**src/rtl/binary_encoder_4b2b.sv**
```systemverilog
`default_nettype none
// +----------------------------------------------------------------------------+
// | Module      : binary_encoder_4b2b                                          |
// | Description : Priority encoder (highest set bit wins) with a valid/ready   |
// |               handshake on both sides, a 2-entry result FIFO and a        |
// |               saturating counter of accepted multi-hot beats.             |
// | Ports       : clk, reset (sync, active-high)                              |
// |               in_valid/in_ready/in_data[2**N-1:0]   - input beat stream   |
// |               out_valid/out_ready                   - result handshake    |
// |               out_code[N-1:0], out_hit, out_multi   - FIFO head result    |
// |               err_count[ERRW-1:0]                   - multi-hot beat count|
// | Revision    : 1.0 - initial release                                       |
// +----------------------------------------------------------------------------+
module binary_encoder_4b2b #(
  parameter int N    = 2,
  parameter int ERRW = 8
) (
  input  logic              clk,
  input  logic              reset,
  input  logic              in_valid,
  output logic              in_ready,
  input  logic [2**N-1:0]   in_data,
  output logic              out_valid,
  input  logic              out_ready,
  output logic [N-1:0]      out_code,
  output logic              out_hit,
  output logic              out_multi,
  output logic [ERRW-1:0]   err_count
);

  localparam int c_IN_W = 2**N;
  // FIFO entry layout: {code, hit, multi}
  localparam int c_EW   = N + 2;

  localparam logic [1:0] c_EMPTY = 2'd0;
  localparam logic [1:0] c_ONE   = 2'd1;
  localparam logic [1:0] c_TWO   = 2'd2;

  logic [1:0]      r_state;
  logic [1:0]      w_state_nxt;
  logic [c_EW-1:0] r_head;
  logic [c_EW-1:0] r_tail;
  logic [ERRW-1:0] r_err_count;

  logic [N-1:0]    w_code;
  logic            w_hit;
  logic            w_multi;
  logic [c_EW-1:0] w_enc;
  logic            w_accept;
  logic            w_consume;

  // --------------------------------------------------------------------------
  // Priority encoder: later (higher) indices overwrite earlier ones, so the
  // highest set bit wins. A set bit seen after another set bit flags multi.
  // --------------------------------------------------------------------------
  always_comb begin
    w_code  = '0;
    w_hit   = 1'b0;
    w_multi = 1'b0;
    for (int i = 0; i < c_IN_W; i++) begin
      if (in_data[i]) begin
        w_multi = w_multi | w_hit;
        w_hit   = 1'b1;
        w_code  = N'(i);
      end
    end
  end

  assign w_enc     = {w_code, w_hit, w_multi};
  assign w_accept  = in_valid & in_ready;
  assign w_consume = out_valid & out_ready;

  // --------------------------------------------------------------------------
  // Occupancy FSM: state register
  // --------------------------------------------------------------------------
  always_ff @(posedge clk) begin
    if (reset) begin
      r_state <= c_EMPTY;
    end else begin
      r_state <= w_state_nxt;
    end
  end

  // --------------------------------------------------------------------------
  // Occupancy FSM: next-state logic
  // --------------------------------------------------------------------------
  always_comb begin
    w_state_nxt = r_state;
    case (r_state)
      c_EMPTY: begin
        if (w_accept) w_state_nxt = c_ONE;
      end
      c_ONE: begin
        if (w_accept && !w_consume)      w_state_nxt = c_TWO;
        else if (!w_accept && w_consume) w_state_nxt = c_EMPTY;
      end
      c_TWO: begin
        if (w_consume) w_state_nxt = c_ONE;
      end
      default: w_state_nxt = c_EMPTY;
    endcase
  end

  // --------------------------------------------------------------------------
  // Occupancy FSM: outputs. in_ready is a pure function of state so it never
  // forms a combinational path from out_ready. Result fields are forced to 0
  // whenever no result is presented.
  // --------------------------------------------------------------------------
  always_comb begin
    in_ready  = (r_state == c_EMPTY) || (r_state == c_ONE);
    out_valid = (r_state == c_ONE) || (r_state == c_TWO);
    out_code  = '0;
    out_hit   = 1'b0;
    out_multi = 1'b0;
    if (out_valid) begin
      out_code  = r_head[c_EW-1:2];
      out_hit   = r_head[1];
      out_multi = r_head[0];
    end
  end

  // --------------------------------------------------------------------------
  // FIFO storage. The head always holds the oldest entry; the tail is only
  // meaningful in TWO. In ONE with simultaneous accept and consume the new
  // beat goes straight into the head, so there is no bubble.
  // --------------------------------------------------------------------------
  always_ff @(posedge clk) begin
    if (reset) begin
      r_head <= '0;
      r_tail <= '0;
    end else begin
      case (r_state)
        c_EMPTY: begin
          if (w_accept) r_head <= w_enc;
        end
        c_ONE: begin
          if (w_accept && !w_consume) begin
            r_tail <= w_enc;
          end else if (w_accept && w_consume) begin
            r_head <= w_enc;
          end else if (w_consume) begin
            r_head <= '0;
          end
        end
        c_TWO: begin
          if (w_consume) begin
            r_head <= r_tail;
            r_tail <= '0;
          end
        end
        default: begin
          r_head <= '0;
          r_tail <= '0;
        end
      endcase
    end
  end

  // --------------------------------------------------------------------------
  // Error counter: counts multi-hot beats at acceptance, saturating at max.
  // --------------------------------------------------------------------------
  always_ff @(posedge clk) begin
    if (reset) begin
      r_err_count <= '0;
    end else if (w_accept && w_multi && (r_err_count != {ERRW{1'b1}})) begin
      r_err_count <= r_err_count + 1'b1;
    end
  end

  assign err_count = r_err_count;

endmodule
`default_nettype wire

```
**config.mk**
```make
export PLATFORM = ihp-sg13g2
export DESIGN_NAME = binary_encoder_4b2b
export DESIGN_NICKNAME = d
export VERILOG_FILES = /design/src/rtl/binary_encoder_4b2b.sv
export SDC_FILE = /design/constraint.sdc
export NUM_CORES = 1
export LEC_CHECK = 0
export BUFFER_PORTS_ARGS = -buffer_cell sg13g2_buf_4
export CAP_MARGIN = 30
export CORE_MARGIN = 20
export CORE_UTILIZATION = 56
export DETAILED_ROUTE_END_ITERATION = 8
export GPL_TIMING_DRIVEN = 0
export PLACE_DENSITY_LB_ADDON = 0.08
export RECOVER_POWER = 50
export SYNTH_ARGS = -nofsm -noshare
export SYNTH_HDL_FRONTEND = slang
export SYNTH_SLANG_ARGS = --single-unit
```
**constraint.sdc**
```tcl
create_clock -name clk -period 1.25 [get_ports clk]
set_clock_uncertainty 0.05 [all_clocks]
set_input_delay 0.0625 -clock clk [delete_from_list [all_inputs] [get_ports clk]]
set_output_delay 0.0625 -clock clk [all_outputs]
set_load 0.01 [all_outputs]
```
==> results of run 1 <==
-- cells in the final DEF, fill, tap and decap left out, types with 9 or more instances in the layout --
cell type  count
tiehi         18
nand4_1       10
buf_1         11
nand2_1       17
buf_2         10
a21oi_1       14
o21ai_1        9
nor3_1         9
dfrbpq_1      18
nor2_1        15
buf_4         11
inv_1         13
-- how the worst max path moves through the flow --
stage                      start  cells past startpoint            to  slack (ps)
floorplan           err_count[3]                      4  err_count[5]         320
global placement    err_count[5]                      4  err_count[1]         270
detailed placement    r_state[0]                      7     r_head[2]         100
finish                r_state[0]                      5       out_hit         120
CTS                   r_state[0]                      5       out_hit          40
global route          r_state[0]                      5   out_code[1]          20
-- logic make-up after synthesis --
logic type	count (synthesis)	synth area share (%)
AND/OR/NAND/NOR	82	34.1
XOR/XNOR	1	0.662
flip-flops	18	40.2
multiplexers	3	2.48
other	1	0.331
AO/OA/AOI/OAI	32	15.4
buffers and inverters	19	6.79
-- layout make-up --
cell class / count / area, um2
clock inverter: 2 / 10.9
fill: 171 / 820
timing repair buffer: 29 / 352
buffer: 8 / 88.9
inverter: 11 / 59.9
sequential: 18 / 882
tie: 18 / 131
multi-input combinational: 118 / 1150
clock buffer: 5 / 45.4
-- timing repair --
action / CTS / global route
hold buffers: 1 / 0
setup endpoints to repair: 0 / 4
resized for setup: 0 / 1
hold endpoints to repair: 2 / 0
-- flip-flops by register name (all words and copies together) (netlist names) --
signal     flops
err_count      8
r_head         4
r_state        2
r_tail         4
-- through the flow --
step / instance area, um2 / util (%) / power, W / cells / setup WS, ps
finish: 2720 / 76.8 / 0.00122 / 209 / 118
global route: 2720 / 76.8 / 0.00126 / 209 / 16.1
CTS: 2730 / 77.1 / 0.00122 / 209 / 39.2
detailed placement: 2660 / 75.1 / 0.00101 / 201 / 103
global placement: 2590 / 73.2 / 0.000991 / 192 / 266
floorplan: 2320 / - / 0.000938 / 173 / 319
-- power by group through the flow --
stage	Sequential, W	Clock [W]	Combinational, W
after floorplan	0.000827	0	0.000111
after global placement	0.000828	0	0.000163
after detailed placement	0.000829	0	0.000176
after CTS	0.000815	0.000225	0.000179
after global routing	0.000816	0.000245	0.000201
final	0.000815	0.000221	0.000181
-- per-layer routing --
layer	GRT usage, %	routed length, um	part of all wire, %	up-vias
Metal1	-	-	-	652
Metal2	15.6	2170	49	562
Metal3	10.1	2040	46	48
Metal4	0	218	4.9	4
Metal5	0	32	0.72	-
-- critical path: cells and delay by family (launching register included) --
family / cells / cell delay [ps]
buffers and inverters: 3 / 300
DFF: 1 / 190
xor gates and xnor gates: 1 / 210
and+or+nand+nor: 1 / 140
-- synthesized netlist by cell type, drive strengths merged --
cell	instances	share of area, %
and4	1	0.66
dfrbpq	18	40
a21oi	15	6.5
nand3	4	1.7
o21ai	9	3.7
and2	5	2.1
nand4	10	5.0
nor2	16	5.5
inv	11	2.7
nor4	3	1.5
nand2b	3	1.5
nor2b	6	2.5
and3	2	1.2
xor2	1	0.66
tiehi	1	0.33
nand2	17	5.6
or2	4	1.8
buf	8	4.1
a21o	1	0.58
a221oi	7	4.6
nor3	11	5.2
mux2	3	2.5
==> results.tsv, run 1 <==
stage	metric	value	unit
final_layout	antenna diode instance count	0	
worst_setup_path	most frequent CP cell	buf_4	
worst_setup_path	Worst Path Required	1140	ps
floorplan	number of tapcells	0	
status	run status	completed	
worst_hold_path	Hold EP	r_head[1]	
worst_setup_path	FF-to-FF setup slack	140	ps
yosys	post-synthesis instance total	156	
global_routing	vias in the first global route	1260	
power_and_ir_drop	pwr/cell area	448	nW/um2
final_layout	Final #Nets	217	
worst_setup_path	worst path arrival time	1020	ps
timing	RSZ-0062 raised after global routing	false	
worst_setup_path	Setup crit end kind	output pin	
yosys	post-synthesis cell type count	30	
global_routing	total track usage	6.24	%
final_layout	share of cells above drive strength 1	13.4	%
timing	Final Cycle Share	90.6	%
timing	final hold violations	0	
clock_tree	worst skew pair latency	200	ps
clock_tree	CTS buffer count	5	
worst_setup_path	delay of the slowest critical-path stage	210	ps
floorplan	I/O pin count	22	
yosys	#FFs+latches synth	18	
global_routing	largest net degree at the start of global routing	9	
floorplan	Die W	103	um
clock_tree	CTS Sinks	18	
floorplan	Starting Density	61.9	%
clock_tree	clk buf depth	2	
timing	clock period minus worst slack	1130	ps
worst_hold_path	hold crit path type	input port to register	
global_routing	first-pass GRT wire length	7370	um
route	Initial DRC Count	104	
yosys	Avg Cell Area, Syn	14.0	um2
yosys	synthesized cell area	2190	um2
route	remaining antenna violation count	0	
floorplan	FP Rows	15	
global_routing	initial antenna violation count	0	
power_and_ir_drop	P_sw	0.000249	W
worst_setup_path	Crit Path Class	register to output pin	
worst_setup_path	crit start category	register	
power_and_ir_drop	Reg power frac	67.0	%
power_and_ir_drop	Logic pwr share	14.8	%
floorplan	Die H	103	um
worst_setup_path	crit-path max FO	8	
power_and_ir_drop	Sw Ratio	20.5	%
power_and_ir_drop	peak supply drop	6.22	mV
worst_setup_path	Reg2Reg Depth	4	
timing	FMAX	0.883	GHz
run	Max Cap Viol	0	
clock_tree	H-tree lvl count	2	
worst_setup_path	slowest CP cell	xor2_1	
yosys	Ys Warns	1	
yosys	sequential element share of the synthesized area	40.2	%
clock_tree	post-CTS setup buffers	0	
timing	worst-margin pin slew	252	ps
global_routing	total gr overflow	0	
worst_hold_path	HP Start	in_valid	
worst_hold_path	hold path depth	3	
power_and_ir_drop	clock network power share	18.2	%
route	DRT Pass-1 Iters	4	
floorplan	Die Area	10500	um2
floorplan	core area	3540	um2
route	Detailed Route WL	4460	um
route	Avg WL per Cell	21.3	um
timing	Worst slew margin	90.0	%
timing	WHS	18.3	ps
timing	Slew Limit Fails	0	
timing	max-fanout violation count	0	
worst_setup_path	Crit Reg-Reg Startpoint	r_state[1]	
route	DR DRC count	0	
route	DR vias/cell	6.06	
power_and_ir_drop	Leakage	63.7	nW
worst_setup_path	reg2reg end	err_count[3]	
power_and_ir_drop	Int Power	0.000967	W
clock_tree	CTS root buf	buf_2	
timing	endpoints failing setup	0	
clock_tree	CTS tree	done	
clock_tree	Worst-path clk slew	50	ps
placed_design	IO buf count	19	
placed_design	Final GP Congestion	0.511	
timing	setup TNS	0	ps
final_layout	Layout area overhead	24.0	%
worst_setup_path	ordered list of cells on the worst path	buf_4 -> buf_2 -> xor2_1 -> and2_1 -> buf_4	
route	vias post-DR	1266	
placed_design	Post-DP HPWL	3530	um
Note: power is estimated with default switching activity, not from simulation.
==> inputs of run 2 (changes only) <==
--- a/config.mk
+++ b/config.mk
@@ -5,11 +5,11 @@
 export SDC_FILE = /design/constraint.sdc
 export NUM_CORES = 1
 export LEC_CHECK = 0
-export BUFFER_PORTS_ARGS = -buffer_cell sg13g2_buf_4
 export CAP_MARGIN = 30
-export CORE_MARGIN = 20
-export CORE_UTILIZATION = 56
+export CORE_AREA = 20 20 83 86
 export DETAILED_ROUTE_END_ITERATION = 8
+export DIE_AREA = 0 0 103 106
+export DONT_BUFFER_PORTS = 1
 export GPL_TIMING_DRIVEN = 0
 export PLACE_DENSITY_LB_ADDON = 0.08
 export RECOVER_POWER = 50
==> results.tsv, run 2 (same netlist as run 1, synthesis figures left out) <==
stage	metric	value	unit	change
clock_tree	CTS buffer count	5		unchanged
route	vias post-DR	1195		was 1266
worst_setup_path	Reg2Reg Depth	6		was 4
status	run status	completed		unchanged
power_and_ir_drop	Leakage	87.9	nW	was 63.7 nW
global_routing	initial antenna violation count	0		unchanged
power_and_ir_drop	peak supply drop	2.99	mV	was 6.22 mV
route	Avg WL per Cell	23.2	um	was 21.3 um
final_layout	antenna diode instance count	0		unchanged
timing	Worst slew margin	89.5	%	was 90.0%
worst_setup_path	Setup crit end kind	register		was output pin
timing	clock period minus worst slack	1210	ps	was 1130 ps
worst_setup_path	Critical Path Source	r_state[0]		unchanged
power_and_ir_drop	clock network power share	18.3	%	was 18.2%
clock_tree	CTS Sinks	18		unchanged
floorplan	core area	3770	um2	was 3540 um2
route	DR DRC count	0		unchanged
route	DR WL Metal3	2050	um	was 2040 um
power_and_ir_drop	Reg power frac	68.8	%	was 67.0%
floorplan	Die W	103	um	about the same
power_and_ir_drop	Int Power	0.000951	W	was 0.000967 W
route	wl on Metal2	2230	um	was 2170 um
clock_tree	Worst-path clk slew	60	ps	was 50 ps
timing	max-fanout violation count	0		unchanged
timing	worst-margin pin slew	262	ps	was 252 ps
final_layout	Layout area overhead	13.2	%	was 24.0%
final_layout	share of cells above drive strength 1	9.95	%	was 13.4%
worst_setup_path	worst path arrival time	1230	ps	was 1020 ps
worst_setup_path	crit-path max FO	8		unchanged
floorplan	Die Area	10900	um2	was 10500 um2
clock_tree	clk buf depth	2		unchanged
worst_setup_path	Worst Path Required	1270	ps	was 1140 ps
worst_hold_path	hold crit path type	input port to register		unchanged
worst_setup_path	FF-to-FF setup slack	40	ps	was 140 ps
placed_design	Final GP Congestion	0.503		was 0.511
power_and_ir_drop	pwr/cell area	479	nW/um2	was 448 nW/um2
floorplan	Starting Density	58.1	%	was 61.9%
power_and_ir_drop	Overall Power	0.00119	W	was 0.00122 W
route	Metal4 wire length	163	um	was 218 um
route	DRT Pass-1 Iters	4		unchanged
worst_setup_path	crit start category	register		unchanged
worst_hold_path	HP Start	in_data[2]		was in_valid
power_and_ir_drop	Sw Ratio	20.0	%	was 20.5%
final_layout	max FFs per register	8		unchanged
floorplan	FP Rows	16		was 15
placed_design	Post-DP HPWL	3380	um	was 3530 um
power_and_ir_drop	P_sw	0.000237	W	was 0.000249 W
worst_setup_path	Crit Reg-Reg Startpoint	r_state[0]		was r_state[1]
timing	RSZ-0062 raised after global routing	false		unchanged
route	Initial DRC Count	94		was 104
route	Detailed Route WL	4440	um	was 4460 um
final_layout	Final #Nets	199		was 217
timing	setup TNS	0	ps	unchanged
global_routing	vias in the first global route	1173		was 1260
final_layout	most frequent cells in the layout	dfrbpq_1 (18), tiehi (18), nand2_1 (17), nor2_1 (15), a21oi_1 (14)		unchanged
global_routing	total track usage	5.92	%	was 6.24%
timing	FMAX	0.828	GHz	was 0.883 GHz
clock_tree	CTS tree	done		unchanged
timing	endpoints failing setup	0		unchanged
floorplan	number of tapcells	0		unchanged
power_and_ir_drop	Logic pwr share	12.9	%	was 14.8%
timing	Final Cycle Share	96.6	%	was 90.6%
timing	Slew Limit Fails	0		unchanged
placed_design	IO buf count	0		was 19
worst_setup_path	reg2reg end	r_state[1]		was err_count[3]
timing	final hold violations	0		unchanged
route	remaining antenna violation count	0		unchanged
clock_tree	post-CTS setup buffers	0		unchanged
worst_setup_path	Crit Path Class	register to register		was register to output pin
worst_hold_path	hold path depth	4		was 3
worst_hold_path	Hold EP	r_tail[3]		was r_head[1]
route	DR vias/cell	6.26		was 6.06
global_routing	total gr overflow	0		unchanged
global_routing	first-pass GRT wire length	7120	um	was 7370 um
clock_tree	worst skew pair latency	190	ps	was 200 ps
clock_tree	H-tree lvl count	2		unchanged
global_routing	largest net degree at the start of global routing	10		was 9
clock_tree	CTS root buf	buf_2		unchanged
floorplan	I/O pin count	22		unchanged
floorplan	Die H	106	um	was 103 um
run	Max Cap Viol	0		unchanged
[run 2: layer usage]
metal	share of wire [%]	track usage (%)	up-vias
Metal5	0	0	-
Metal3	46	9.15	29
Metal1	-	-	614
Metal2	50	15.5	552
Metal4	3.7	0	0
[run 2: repair_timing]
action | CTS | global route
hold endpoints to repair | 2 | 0
gates resized for setup | 0 | 3
setup endpoints to repair | 0 | 6
hold buffers | 3 | 0
[run 2: metrics by stage]
step | utilization (%) | hold slack (ps) | instances | setup WS (ps) | area (um2)
after global placement | 61.3 | 212 | 173 | 224 | 2320
after global routing | 65.7 | 37.0 | 191 | 6.31 | 2480
after CTS | 65.7 | 16.6 | 191 | 10.9 | 2480
after floorplan | - | 186 | 173 | 319 | 2320
final | 65.7 | 40.8 | 191 | 42.8 | 2480
after detailed placement | 62.9 | 154 | 181 | 84.0 | 2370
[run 2: layout make-up]
cell class | instances | area [um2]
buffer | 8 | 88.9
clock buffer | 5 | 45.4
sequential | 18 | 882
tie | 18 | 131
clock inverter | 2 | 10.9
multi-input combinational | 118 | 1150
timing repair buffer | 11 | 114
inverter | 11 | 61.7
fill | 214 | 1290
[run 2: worst max-delay path by stage]
stage | endpoint | cells after the start
2_1_floorplan | err_count[5] | 4
3_3_place_gp | err_count[1] | 4
3_5_place_dp | r_head[2] | 7
4_1_cts | r_state[1] | 6
5_1_grt | r_tail[2] | 7
6_report | r_state[1] | 6
[run 2: power by group through the flow]
stage	combinational [W]	clock (W)	sequential, W
after floorplan	0.000111	0	0.000827
after global placement	0.000133	0	0.000830
after detailed placement	0.000143	0	0.000831
after CTS	0.000149	0.000227	0.000817
after global routing	0.000171	0.000244	0.000818
final	0.000153	0.000218	0.000817
[run 2: worst max-delay path, stage by stage, from the launching register on]
cell	delay, ps
dfrbpq_1	180
buf_4	80
buf_4	110
buf_2	90
a21oi_1	60
nor3_1	110
dlygate4sd3_1	410
==> inputs of run 3 (changes only) <==
==> constraint.sdc (replaced) <==
create_clock -name clk -period 1.2 [get_ports clk]
set_clock_uncertainty 0.05 [all_clocks]
set_input_delay 0.06 -clock clk [delete_from_list [all_inputs] [get_ports clk]]
set_output_delay 0.06 -clock clk [all_outputs]
set_load 0.01 [all_outputs]
==> results.tsv, run 3 (same netlist as run 1, synthesis figures left out) <==
stage	metric	value	unit	change
worst_setup_path	Crit Reg-Reg Startpoint	r_state[0]		unchanged
route	DR DRC count	0		unchanged
floorplan	Die W	103	um	unchanged
placed_design	IO buf count	0		unchanged
route	DRT Pass-1 Iters	4		unchanged
worst_setup_path	Worst Path Required	1220	ps	was 1270 ps
worst_setup_path	Crit Path Class	input port to register		was register to register
power_and_ir_drop	peak supply drop	3.13	mV	was 2.99 mV
floorplan	Starting Density	58.1	%	unchanged
worst_setup_path	worst path arrival time	1140	ps	was 1230 ps
global_routing	first-pass GRT wire length	7110	um	was 7120 um
placed_design	Final GP Congestion	0.503		unchanged
placed_design	Post-DP HPWL	3380	um	unchanged
final_layout	Final #Nets	198		was 199
timing	Worst slew margin	89.6	%	was 89.5%
clock_tree	clk buf depth	2		unchanged
placed_design	placed insts	181		unchanged
final_layout	share of cells above drive strength 1	10.5	%	was 9.95%
timing	clock period minus worst slack	1120	ps	
placed_design	placed cell areas	2370	um2	unchanged
timing	FMAX	0.889	GHz	
final_layout	Filler cells	214		unchanged
global_routing	largest net degree at the start of global routing	10		unchanged
clock_tree	post-CTS setup buffers	0		unchanged
worst_setup_path	delay of the slowest critical-path stage	350	ps	was 410 ps
clock_tree	CTS buffer count	5		unchanged
final_layout	Layout area overhead	12.8	%	was 13.2%
floorplan	FP Rows	16		unchanged
global_routing	vias in the first global route	1168		was 1173
worst_setup_path	Critical Path Source	out_ready		was r_state[0]
power_and_ir_drop	Leakage	88.1	nW	was 87.9 nW
route	Avg WL per Cell	23.2	um	about the same
worst_setup_path	reg2reg end	r_head[2]		was r_state[1]
route	Initial DRC Count	101		was 94
worst_setup_path	slowest CP cell	dlygate4sd3_1		unchanged
timing	RSZ-0062 raised after global routing	false		unchanged
worst_setup_path	Reg2Reg Depth	7		was 6
worst_setup_path	crit-path max FO	8		unchanged
clock_tree	CTS tree	done		unchanged
floorplan	Die H	106	um	unchanged
route	DR vias/cell	6.37		was 6.26
worst_setup_path	critical path capture point	r_tail[2]		was r_state[1]
timing	setup TNS	0	ps	unchanged
route	vias post-DR	1210		was 1195
timing	endpoints failing setup	0		unchanged
status	run status	completed		unchanged
power_and_ir_drop	pwr/cell area	501	nW/um2	was 479 nW/um2
worst_setup_path	crit start category	input port		was register
worst_setup_path	Setup crit end kind	register		unchanged
final_layout	max FFs per register	8		unchanged
final_layout	Cell Count, Final, Fillers Out	190		was 191
final_layout	antenna diode instance count	0		unchanged
floorplan	I/O pin count	22		unchanged
worst_setup_path	ordered list of cells on the worst path	dlygate4sd3_1 -> buf_2 -> buf_1 -> nor2b_2 -> o21ai_1 -> nand2_1 -> a21oi_1		was buf_4 -> buf_4 -> buf_2 -> a21oi_1 -> nor3_1 -> dlygate4sd3_1
power_and_ir_drop	Overall Power	0.00124	W	was 0.00119 W
clock_tree	worst skew pair latency	190	ps	about the same
floorplan	core area	3770	um2	unchanged
timing	final hold violations	0		unchanged
timing	Slew Limit Fails	0		unchanged
final_layout	Finished Cell Area	2470	um2	was 2480 um2
route	remaining antenna violation count	0		unchanged
worst_hold_path	hold crit path type	input port to register		unchanged
final_layout	most frequent cells in the layout	dfrbpq_1 (18), tiehi (18), nand2_1 (17), nor2_1 (15), a21oi_1 (14)		unchanged
route	Detailed Route WL	4410	um	was 4440 um
run	Max Cap Viol	0		unchanged
clock_tree	H-tree lvl count	2		unchanged
worst_setup_path	FF-to-FF setup slack	80	ps	was 40 ps
global_routing	initial antenna violation count	0		unchanged
floorplan	Die Area	10900	um2	unchanged
clock_tree	Worst-path clk slew	60	ps	about the same
global_routing	total gr overflow	0		unchanged
timing	max-fanout violation count	0		unchanged
clock_tree	CTS root buf	buf_2		unchanged
timing	Final Cycle Share	93.7	%	
clock_tree	CTS Sinks	18		unchanged
timing	worst-margin pin slew	262	ps	about the same
floorplan	number of tapcells	0		unchanged
global_routing	total track usage	5.91	%	was 5.92%
## run 3: changes by cell type in the layout (fill, tap and decap cells not counted), sizes merged
| cell | before | now |
|---|---|---|
| dlygate4sd3 | 3 | 2 |
## run 3: repair_timing
action,4_1_cts,5_1_grt
hold buffers,3,0
setup endpoints to repair,4,7
resized for setup,1,3
hold endpoints to repair,2,0
pin swaps,1,1
## run 3: worst max-delay path, delay by kind of cell
kind                   cells  cell delay (ps)
and+or+nand+nor            2              200
AOI/OAI and AO/OA          2              300
buffers and inverters      3              590
## run 3: stage by stage
step / setup slack, ps / hold WS [ps] / util (%)
6_report: 75.4 / 39.7 / 65.5
5_1_grt: 5.18 / 34.5 / 65.5
4_1_cts: 33.0 / 14.1 / 65.7
3_5_place_dp: 34.0 / 151 / 62.9
3_3_place_gp: 174 / 210 / 61.3
2_1_floorplan: 269 / 183 / -
## run 3: worst min path at each step
stage / start / to / cells after the start
3_3_place_gp: out_ready / r_state[1] / 2
2_1_floorplan: out_ready / r_state[1] / 2
6_report: in_data[2] / r_tail[3] / 4
5_1_grt: in_valid / r_head[2] / 3
3_5_place_dp: out_ready / r_state[1] / 2
4_1_cts: in_valid / r_head[2] / 3
## run 3: power by group
part	switching (W)	total, W	internal, W
clock network	0.000140	0.000228	0.0000880
registers	0.0000123	0.000851	0.000839
logic	0.0000969	0.000160	0.0000630
total	0.000249	0.00124	0.000990
## run 3: area by class of cell
class                           instances  area (um2)  share of cell area [%]
Sequential cell                        18         882                    35.7
Buffer                                  8        88.9                    3.60
Clock buffer                            5        45.4                    1.83
Clock inverter                          2        10.9                   0.440
Tie cell                               18         131                    5.28
Inverter                               11        59.9                    2.42
Timing Repair Buffer                   10        98.0                    3.96
Multi-Input combinational cell        118        1160                    46.8
## run 3: metal layers
layer	wire, um	global-route usage (%)	share of wire (%)
Metal2	2210	15.4	50
Metal3	2010	9.15	45
Metal4	150	0	3.4
Metal5	48	0	1.1
